## src/rtl/rate_sequencer_if.sv

```systemverilog
// Run controls from the consumer and the strobe/status bundle returned by the rate sequencer.
// phase is sized for M2 base-band samples per audio sample.
interface rate_sequencer_if #(
  parameter int M2 = 30
);
  logic                  enable;
  logic                  resync;
  logic                  ce_b;
  logic                  ce_a;
  logic [$clog2(M2)-1:0] phase;
  logic                  valid;
  logic                  busy;

  modport master (
    output enable, resync,
    input  ce_b, ce_a, phase, valid, busy
  );

  modport slave (
    input  enable, resync,
    output ce_b, ce_a, phase, valid, busy
  );
endinterface

```

## src/rtl/rate_sequencer.sv

```systemverilog
// Divides clk_s into base-band (every M1 cycles) and audio (every M1*M2 cycles) enable strobes.
// Strobes are decoded combinationally from the counters; valid follows WARMUP audio strobes.
module rate_sequencer #(
  parameter int M1     = 250,
  parameter int M2     = 30,
  parameter int WARMUP = 4
) (
  input  logic             clk_s,
  input  logic             reset_n,
  rate_sequencer_if.slave  sif
);
  localparam int W1 = $clog2(M1);
  localparam int W2 = $clog2(M2);
  localparam int WW = $clog2(WARMUP + 1);

  typedef enum logic [1:0] {ST_IDLE, ST_WARMUP, ST_RUN} state_t;

  state_t          state, state_nx;
  logic [W1-1:0]   cnt1, cnt1_nx;
  logic [W2-1:0]   cnt2, cnt2_nx;
  logic [WW-1:0]   wcnt, wcnt_nx;

  logic busy_w;
  logic at_end1;
  logic at_end2;
  logic ce_b_w;
  logic ce_a_w;

  assign busy_w  = (state != ST_IDLE);
  assign at_end1 = (cnt1 == W1'(M1 - 1));
  assign at_end2 = (cnt2 == W2'(M2 - 1));
  // enable/resync gate the strobe in the same cycle so a stop or restart never leaks a pulse
  assign ce_b_w  = busy_w && sif.enable && !sif.resync && at_end1;
  assign ce_a_w  = ce_b_w && at_end2;

  assign sif.ce_b  = ce_b_w;
  assign sif.ce_a  = ce_a_w;
  assign sif.phase = cnt2;
  assign sif.valid = (state == ST_RUN);
  assign sif.busy  = busy_w;

  always_ff @(posedge clk_s or negedge reset_n) begin
    if (!reset_n) begin
      state <= ST_IDLE;
      cnt1  <= '0;
      cnt2  <= '0;
      wcnt  <= '0;
    end else begin
      state <= state_nx;
      cnt1  <= cnt1_nx;
      cnt2  <= cnt2_nx;
      wcnt  <= wcnt_nx;
    end
  end

  always_comb begin
    state_nx = state;
    cnt1_nx  = cnt1;
    cnt2_nx  = cnt2;
    wcnt_nx  = wcnt;
    case (state)
      ST_IDLE: begin
        cnt1_nx = '0;
        cnt2_nx = '0;
        wcnt_nx = '0;
        if (sif.enable) state_nx = ST_WARMUP;
      end
      ST_WARMUP, ST_RUN: begin
        if (!sif.enable) begin
          state_nx = ST_IDLE;
          cnt1_nx  = '0;
          cnt2_nx  = '0;
          wcnt_nx  = '0;
        end else if (sif.resync) begin
          state_nx = ST_WARMUP;
          cnt1_nx  = '0;
          cnt2_nx  = '0;
          wcnt_nx  = '0;
        end else begin
          cnt1_nx = at_end1 ? '0 : cnt1 + W1'(1);
          if (at_end1) cnt2_nx = at_end2 ? '0 : cnt2 + W2'(1);
          // wcnt freezes once RUN is reached; only warm-up audio strobes are counted
          if (state == ST_WARMUP && ce_a_w) begin
            wcnt_nx = wcnt + WW'(1);
            if (wcnt == WW'(WARMUP - 1)) state_nx = ST_RUN;
          end
        end
      end
      default: begin
        state_nx = ST_IDLE;
        cnt1_nx  = '0;
        cnt2_nx  = '0;
        wcnt_nx  = '0;
      end
    endcase
  end
endmodule

```

## src/flat_wrapper.sv

```systemverilog
// flat-port wrapper written by rule: the top's interface ports become plain ports
module rate_sequencer_flat 
#(
  parameter int M1     = 250,
  parameter int M2     = 30,
  parameter int WARMUP = 4
)
  (clk_s, reset_n, sif_enable, sif_resync, sif_ce_b, sif_ce_a, sif_phase, sif_valid, sif_busy);
  rate_sequencer_if #(.M2(M2)) sif_i ();
  input  logic clk_s;
  input  logic reset_n;
  input wire logic [$bits(sif_i.enable)-1:0] sif_enable;
  input wire logic [$bits(sif_i.resync)-1:0] sif_resync;
  output wire logic [$bits(sif_i.ce_b)-1:0] sif_ce_b;
  output wire logic [$bits(sif_i.ce_a)-1:0] sif_ce_a;
  output wire logic [$bits(sif_i.phase)-1:0] sif_phase;
  output wire logic [$bits(sif_i.valid)-1:0] sif_valid;
  output wire logic [$bits(sif_i.busy)-1:0] sif_busy;
  assign sif_i.enable = sif_enable;
  assign sif_i.resync = sif_resync;
  assign sif_ce_b = sif_i.ce_b;
  assign sif_ce_a = sif_i.ce_a;
  assign sif_phase = sif_i.phase;
  assign sif_valid = sif_i.valid;
  assign sif_busy = sif_i.busy;
  rate_sequencer #(.M1(M1), .M2(M2), .WARMUP(WARMUP)) u_core (.clk_s(clk_s), .reset_n(reset_n), .sif(sif_i));
endmodule
```

## config.mk

```make
export PLATFORM = ihp-sg13g2
export DESIGN_NAME = rate_sequencer_flat
export DESIGN_NICKNAME = d
export VERILOG_FILES = /design/src/rtl/rate_sequencer_if.sv /design/src/rtl/rate_sequencer.sv /design/src/flat_wrapper.sv
export SDC_FILE = /design/constraint.sdc
export NUM_CORES = 1
export LEC_CHECK = 0
export BUFFER_PORTS_ARGS = -buffer_cell sg13g2_buf_2
export CAP_MARGIN = 20
export CORE_AREA = 20 20 83 86
export DETAILED_ROUTE_END_ITERATION = 10
export DIE_AREA = 0 0 103 106
export GPL_ROUTABILITY_DRIVEN = 0
export PLACE_DENSITY = 0.66
export REMOVE_ABC_BUFFERS = 1
export SETUP_SLACK_MARGIN = 0.3
export SYNTH_ARGS = -nofsm -noshare
export SYNTH_HDL_FRONTEND = slang
export SYNTH_SLANG_ARGS = --single-unit
```

## constraint.sdc

```tcl
create_clock -name clk_s -period 3.36 [get_ports clk_s]
set_clock_uncertainty 0.15 [all_clocks]
set_input_delay 0.168 -clock clk_s [delete_from_list [all_inputs] [get_ports clk_s]]
set_output_delay 0.168 -clock clk_s [all_outputs]
set_load 0.005 [all_outputs]
```

==> out/results.ini, run 1 <==
[outcome]
status=finished clean

[job]
max-cap-violations=0

[sta]
grt_setup_unrepaired=no
drv_slew=0
fin_setup_tns_ns=0
drv_fanout=0
fmax_mhz=647
tightest_slew_ns=0.382
setup_viol=0
fin_crit_ns=1.55
period_share_pct=46.0
hold_viol=0
max-slew-margin-rel_pct=84.8

[yosys]
synth_top_area_share_pct=49.9
yosys-top-cells-area=dfrbpq_1, nor2_1, xnor2_1, nand3_1, inv_1
yosysSeqAreaShare_pct=49.9
synth_common_cells=dfrbpq_1, nor2_1, inv_1, nand3_1
syn_area_mm2=0.00177
postSynthCellCount=109
synth_seq_cells=18
yosysWarnings=1
synth.largest_area_cell=dfrbpq_1
synthFlopType=dfrbpq_1
syn_avg_cell_area_um2=16.2
ys_types=23

[finish]
area.growth.synth_to_final_pct=10.7
fill_cells=230
drive_gt1_share_pct=13.7
stdcell_area_mm2=0.00196
instances_no_fill=131
fin_nets=135
antenna_cells=0

[global_route]
use_metal2_pct=9.79
grt_pass1_vias=817
grt_antenna_before_repair=0
grt_pass1_wl_um=4770
grt_busiest_layer=Metal2
grt_start_max_net_pins=9
gr-usage-metal3_pct=6.39
grt-ovfl-total=0
grt_usage_pct=3.92
use_metal4_pct=0

[cts]
h-tree-depth=2
cts_resized=0
cts_num_sinks=18
cts_root_buffer=buf_2
cts_setup_buffers=0
clockBufferDepth=2
cts_buffers=5
cts_tree=done
clk_pin_slew_ns=0.06
clk_latency_ns=0.18

[setup_path]
cp-end-kind=primary output
cp-start-kind=flop
cp_slowest_cell=nor4_2
required_ns=3.04
cpPeakStageDelay_ns=0.34
crit_type=flop to primary output
crit_buf_inv=1
r2r_slack_ns=1.99
path_delay_family=simple AND/OR/NAND/NOR gates
arrival_ns=1.23
path_max_fanout=7
crit_chain=nand3_1 > nor4_2 > and4_1 > buf_2

[placed_design]
post-place-cells=123
placed_cell_area_mm2=0.00188
dp_hpwl_um=2150
io_buffer_count=12

[detailed_routing]
via_per_inst=6.02
ant_nets=0
drt_pass1_iterations=4
wl_per_cell_um=20.9
first_iter_violations=24
num_vias=789
wl_metal4_um=36
wl_metal3_um=1230
drc=0
routed_wl_um=2740
metal2Wirelength_um=1470

[floorplanning]
nWellTaps=0
dieArea_mm2=0.0109
die_w_um=103
die_h_um=106
design.core.area_mm2=0.00377
pin_count=13
num_rows=16
start_util_pct=46.8

[hold_path]
worstHoldPathType=primary input to asynchronous set/reset pin

[power]
ir_worst_vdd_v=0.00243
powerDensity_mw_per_mm2=193
power.leakage_uw=0.118

==> kinds of logic after synthesis <==
kind of cell              synth area share [%]
and+or+nand+nor                           28.7
buffers and inverters                     5.34
DFF                                       49.9
AOI/OAI and AO/OA                         6.37
muxes                                     3.08
xor gates and xnor gates                  6.57
==> cell usage in the layout, fill, tap and decap left out, drive strengths merged <==
master,n
a21o,3
a21oi,2
a221oi,2
and3,2
and4,1
buf,22
dfrbpq,18
dlygate4sd3,1
inv,14
mux2,3
nand2,6
nand2b,3
nand3,8
nand4,2
nor2,18
nor2b,3
nor3,6
nor4,2
o21ai,3
or4,4
xnor2,6
xor2,2
==> per-stage QoR <==
stage               setup slack (ns)  hold WS [ns]  power [uW]  utilization, %
finish                          1.81        0.0744         378            51.8
CTS                             1.79        0.0664         381            51.8
floorplan                       2.18         0.108         298               -
global placement                2.02         0.163         304            49.9
detailed placement              1.98         0.172         304            49.9
global route                    1.67        0.0603         389            51.8
==> worst register-to-register path, stage by stage (launching register included) <==
cell      delay (ns)
dfrbpq_1        0.22
nand3_1         0.17
nor4_2          0.34
nand4_1         0.19
a221oi_1        0.17
==> cell type report <==
| cell class | count | area (um^2) | share of cell area, % |
|---|---|---|---|
| clock buffers | 5 | 45.4 | 2.32 |
| flip-flops and latches | 18 | 882 | 45.1 |
| inverters | 12 | 65.3 | 3.34 |
| clock inverters | 2 | 10.9 | 0.557 |
| repair buffers | 18 | 161 | 8.26 |
| multi-input cells | 76 | 791 | 40.4 |
==> routing by layer <==
layer	vias to the layer above	part of all wire [%]
Metal2	356	54
Metal4	0	1.3
Metal3	6	45
Metal5	-	0
Metal1	427	-
==> final timing paths <==
check | from | end | depth (start not counted)
worst max-delay path | u_core.cnt1[5]$_DFF_PN0_ | sif_ce_a | 4
worst min-delay path | reset_n | u_core.wcnt[0]$_DFFE_PN0P_ | 1
worst max register to register | u_core.cnt1[5]$_DFF_PN0_ | u_core.sif.phase[3]$_DFFE_PN0P_ | 4
worst min register to register | u_core.cnt1[0]$_DFF_PN0_ | u_core.cnt1[0]$_DFF_PN0_ | 1
max in group asynchronous | reset_n | u_core.sif.phase[3]$_DFFE_PN0P_ | 3
min in group clk_s | sif_resync | u_core.state[0]$_DFFE_PN0P_ | 3
==> registers in the layout, summed over array words and instances, names as in the netlist <==
signal,cells
u_core.cnt1,8
u_core.sif.phase,5
u_core.state,2
u_core.wcnt,3
==> timing repair <==
action / CTS / global route
hold endpoints to repair: 1 / 0
hold buffers: 1 / 0
endpoints found under the setup margin: 0 / 0
==> report_power, final <==
part / switching (uW) / internal, uW
sequential: 0.746 / 288
clock: 46.4 / 31.4
combinational: 6.74 / 4.00
total: 53.9 / 324
Power figures use the tool's default switching activity.
==> run 2, diff against run 1 <==
Settings changed: PLACE_DENSITY 0.66 to 0.69.
Clock period 3.36 ns to 1.3 ns, I/O delays scaled along.
==> run 2 against run 1 <==
  * Cell count rose by 14%
  * Global-route usage up 0.37 points
  * Sequential share of layout area is 4.6 points lower
  * Die area unchanged
  * Sequential power increased to 2.6 times the previous value
  * Largest power group unchanged
  * Register-to-register slack got worse by 2.0 ns
  * Setup slack worse by 1.8 ns
  * Critical path depth up 2
  * Wire length rose by 17%
  * Via count increased by 4.9%
==> out/results.ini, run 2 (synthesized netlist as in run 1, its figures left out) <==
[outcome]
status=finished clean

[cts]
clk_pin_slew_ns=0.06  ; about the same
cts_root_buffer=buf_2
h-tree-depth=2  ; unchanged
cts_num_sinks=18  ; unchanged
cts_buffers=5  ; unchanged
cts_tree=done
clockBufferDepth=2  ; unchanged
clk_latency_ns=0.19  ; about the same

[detailed_routing]
wl_metal4_um=12  ; -67%
num_vias=828  ; +4.9%
first_iter_violations=36  ; +50%
highest-signal-layer=Metal4
ant_nets=0  ; unchanged
drt_pass1_iterations=4  ; unchanged
wl_per_cell_um=21.4  ; +2.5%
routed_wl_um=3200  ; +17%
drc=0  ; unchanged
wl_metal3_um=1310  ; +6.2%
via_per_inst=5.56  ; -7.7%
metal2Wirelength_um=1870  ; +27%

[global_route]
grt_usage_pct=4.29  ; +0.37 points
grt_antenna_before_repair=0  ; unchanged
grt_pass1_vias=852  ; +4.3%
grt_pass1_wl_um=5090  ; +6.8%
grt_start_max_net_pins=9  ; unchanged
grt-ovfl-total=0  ; unchanged

[job]
max-cap-violations=0  ; unchanged

[sta]
setup_viol=0  ; unchanged
fin_crit_ns=1.28
max-slew-margin-rel_pct=90.6  ; +5.8 points
drv_slew=0  ; unchanged
hold_viol=0  ; unchanged
drv_fanout=0  ; unchanged
fmax_mhz=780
grt_setup_unrepaired=yes
period_share_pct=98.7
tightest_slew_ns=0.236  ; -0.146 ns
fin_setup_tns_ns=0  ; unchanged

[setup_path]
arrival_ns=1.21  ; -0.02 ns
cpPeakStageDelay_ns=0.22  ; -0.12 ns
crit_type=flop to flop
required_ns=1.23  ; -1.81 ns
cp-start-kind=flop
cp_slowest_cell=or4_1
path_max_fanout=4  ; -3
cp-end-kind=flop
crit_chain=nand3_1 > buf_1 > or4_1 > buf_8 > nor3_2 > mux2_1

[floorplanning]
num_rows=16  ; unchanged
dieArea_mm2=0.0109  ; unchanged
pin_count=13  ; unchanged
design.core.area_mm2=0.00377  ; unchanged
die_h_um=106  ; unchanged
die_w_um=103  ; unchanged
nWellTaps=0  ; unchanged
start_util_pct=46.8  ; unchanged

[finish]
top_register=u_core.cnt1
seqCellArea_um2=889  ; +0.82%
fill_cells=219  ; -4.8%
multi_input_area_um2=844  ; +6.7%
fin_nets=153  ; +13%
antenna_cells=0  ; unchanged
layout_commonest_cell=buf_2
area.growth.synth_to_final_pct=24.1
largest_reg_flops=8  ; unchanged
stdcell_area_mm2=0.00219  ; +12%
drive_gt1_share_pct=24.8  ; +11 points
mostFrequentLayoutCells=buf_2, buf_1, nor2_1, inv_1, dfrbpq_1

[power]
fin_total_pwr_uw=989  ; +160%
p_seq_share_pct=75.6  ; -0.9 points
ir_worst_vdd_v=0.00364  ; +50%
netSwitchingFraction_pct=14.7  ; +0.40 points
clkPwrFrac_pct=20.6  ; about the same
power.leakage_uw=0.106  ; -10%
pwr-share-comb_pct=3.8  ; +1.0 points
powerDensity_mw_per_mm2=451  ; +130%
p_switching_uw=145  ; +170%
internal_power_uw=843  ; +160%

[hold_path]
worstHoldPathType=primary input to flop

[placed_design]
io_buffer_count=12  ; unchanged
dp_hpwl_um=2190  ; +1.8%
placed_cell_area_mm2=0.00192  ; +1.9%

-- run 2: cell count changes in the layout (fill, tap and decap cells not counted), moves of 3 or more --
cell and change:
buf_1 +11, buf_2 +3, dfrbpq_1 -4, dfrbpq_2 +4, nor2_1 -3, nor2_2 +3, nor3_1 -4, nor3_2 +4
-- run 2: area by class of cell --
cell class	count	area share [%]
Inverter	12	2.98
Clock inverter	2	0.496
Timing Repair Buffer	36	15.5
Sequential cell	18	40.5
Clock buffer	5	2.07
Multi-Input combinational cell	76	38.5
-- run 2: final timing paths --
path | startpoint | end | slack, ns | cells after the start
max in group asynchronous | reset_n | u_core.cnt1[1]$_DFF_PN0_ | 0.43 | 3
hold / removal | sif_resync | u_core.wcnt[0]$_DFFE_PN0P_ | 0.02 | 4
setup reg to reg | u_core.cnt1[5]$_DFF_PN0_ | u_core.wcnt[1]$_DFFE_PN0P_ | 0.02 | 6
hold reg to reg | u_core.cnt1[7]$_DFF_PN0_ | u_core.cnt1[7]$_DFF_PN0_ | 0.18 | 2
min in group asynchronous | reset_n | u_core.state[1]$_DFFE_PN0P_ | 0.27 | 2
setup / recovery | u_core.cnt1[5]$_DFF_PN0_ | u_core.wcnt[1]$_DFFE_PN0P_ | 0.02 | 6
-- run 2: repair_timing --
action | in CTS | in global routing
endpoints found under the setup margin | 20 | 20
setup buffers | 6 | 5
hold buffers | 2 | 1
endpoints found under the hold margin | 3 | 1
resized for setup | 11 | 7
pin swaps | 14 | 1
-- run 2: through the flow --
stage	worst slack, ns	instances	hold WS, ns	util (%)
final	0.0175	149	0.0159	58.1
after floorplan	0.122	106	0.00547	-
after detailed placement	0.0611	128	0.0866	50.9
after global routing	-0.0366	149	0.0255	58.1
after CTS	0.0266	143	0.000734	56.2
after global placement	0.0983	128	0.0838	50.9
-- run 2: power by group through the flow --
stage                     Combinational, uW  Clock, uW  Sequential [uW]
final                                  37.1        204              748
after floorplan                        10.6          0              760
after global routing                   41.0        231              746
after CTS                              33.0        208              747
after global placement                 28.3          0              759
after detailed placement               28.8          0              760
-- run 2: critical path: cells and delay by family (launching register included) --
| kind | cells | cell delay (ns) |
|---|---|---|
| muxes | 1 | 0.18 |
| DFF | 1 | 0.21 |
| and+or+nand+nor | 3 | 0.44 |
| buffers and inverters | 2 | 0.20 |
-- run 2: metal layers --
metal / GRT usage, % / vias up
Metal5: 0 / -
Metal4: 0 / 0
Metal3: 6.39 / 6
Metal1: - / 461
Metal2: 11.5 / 361
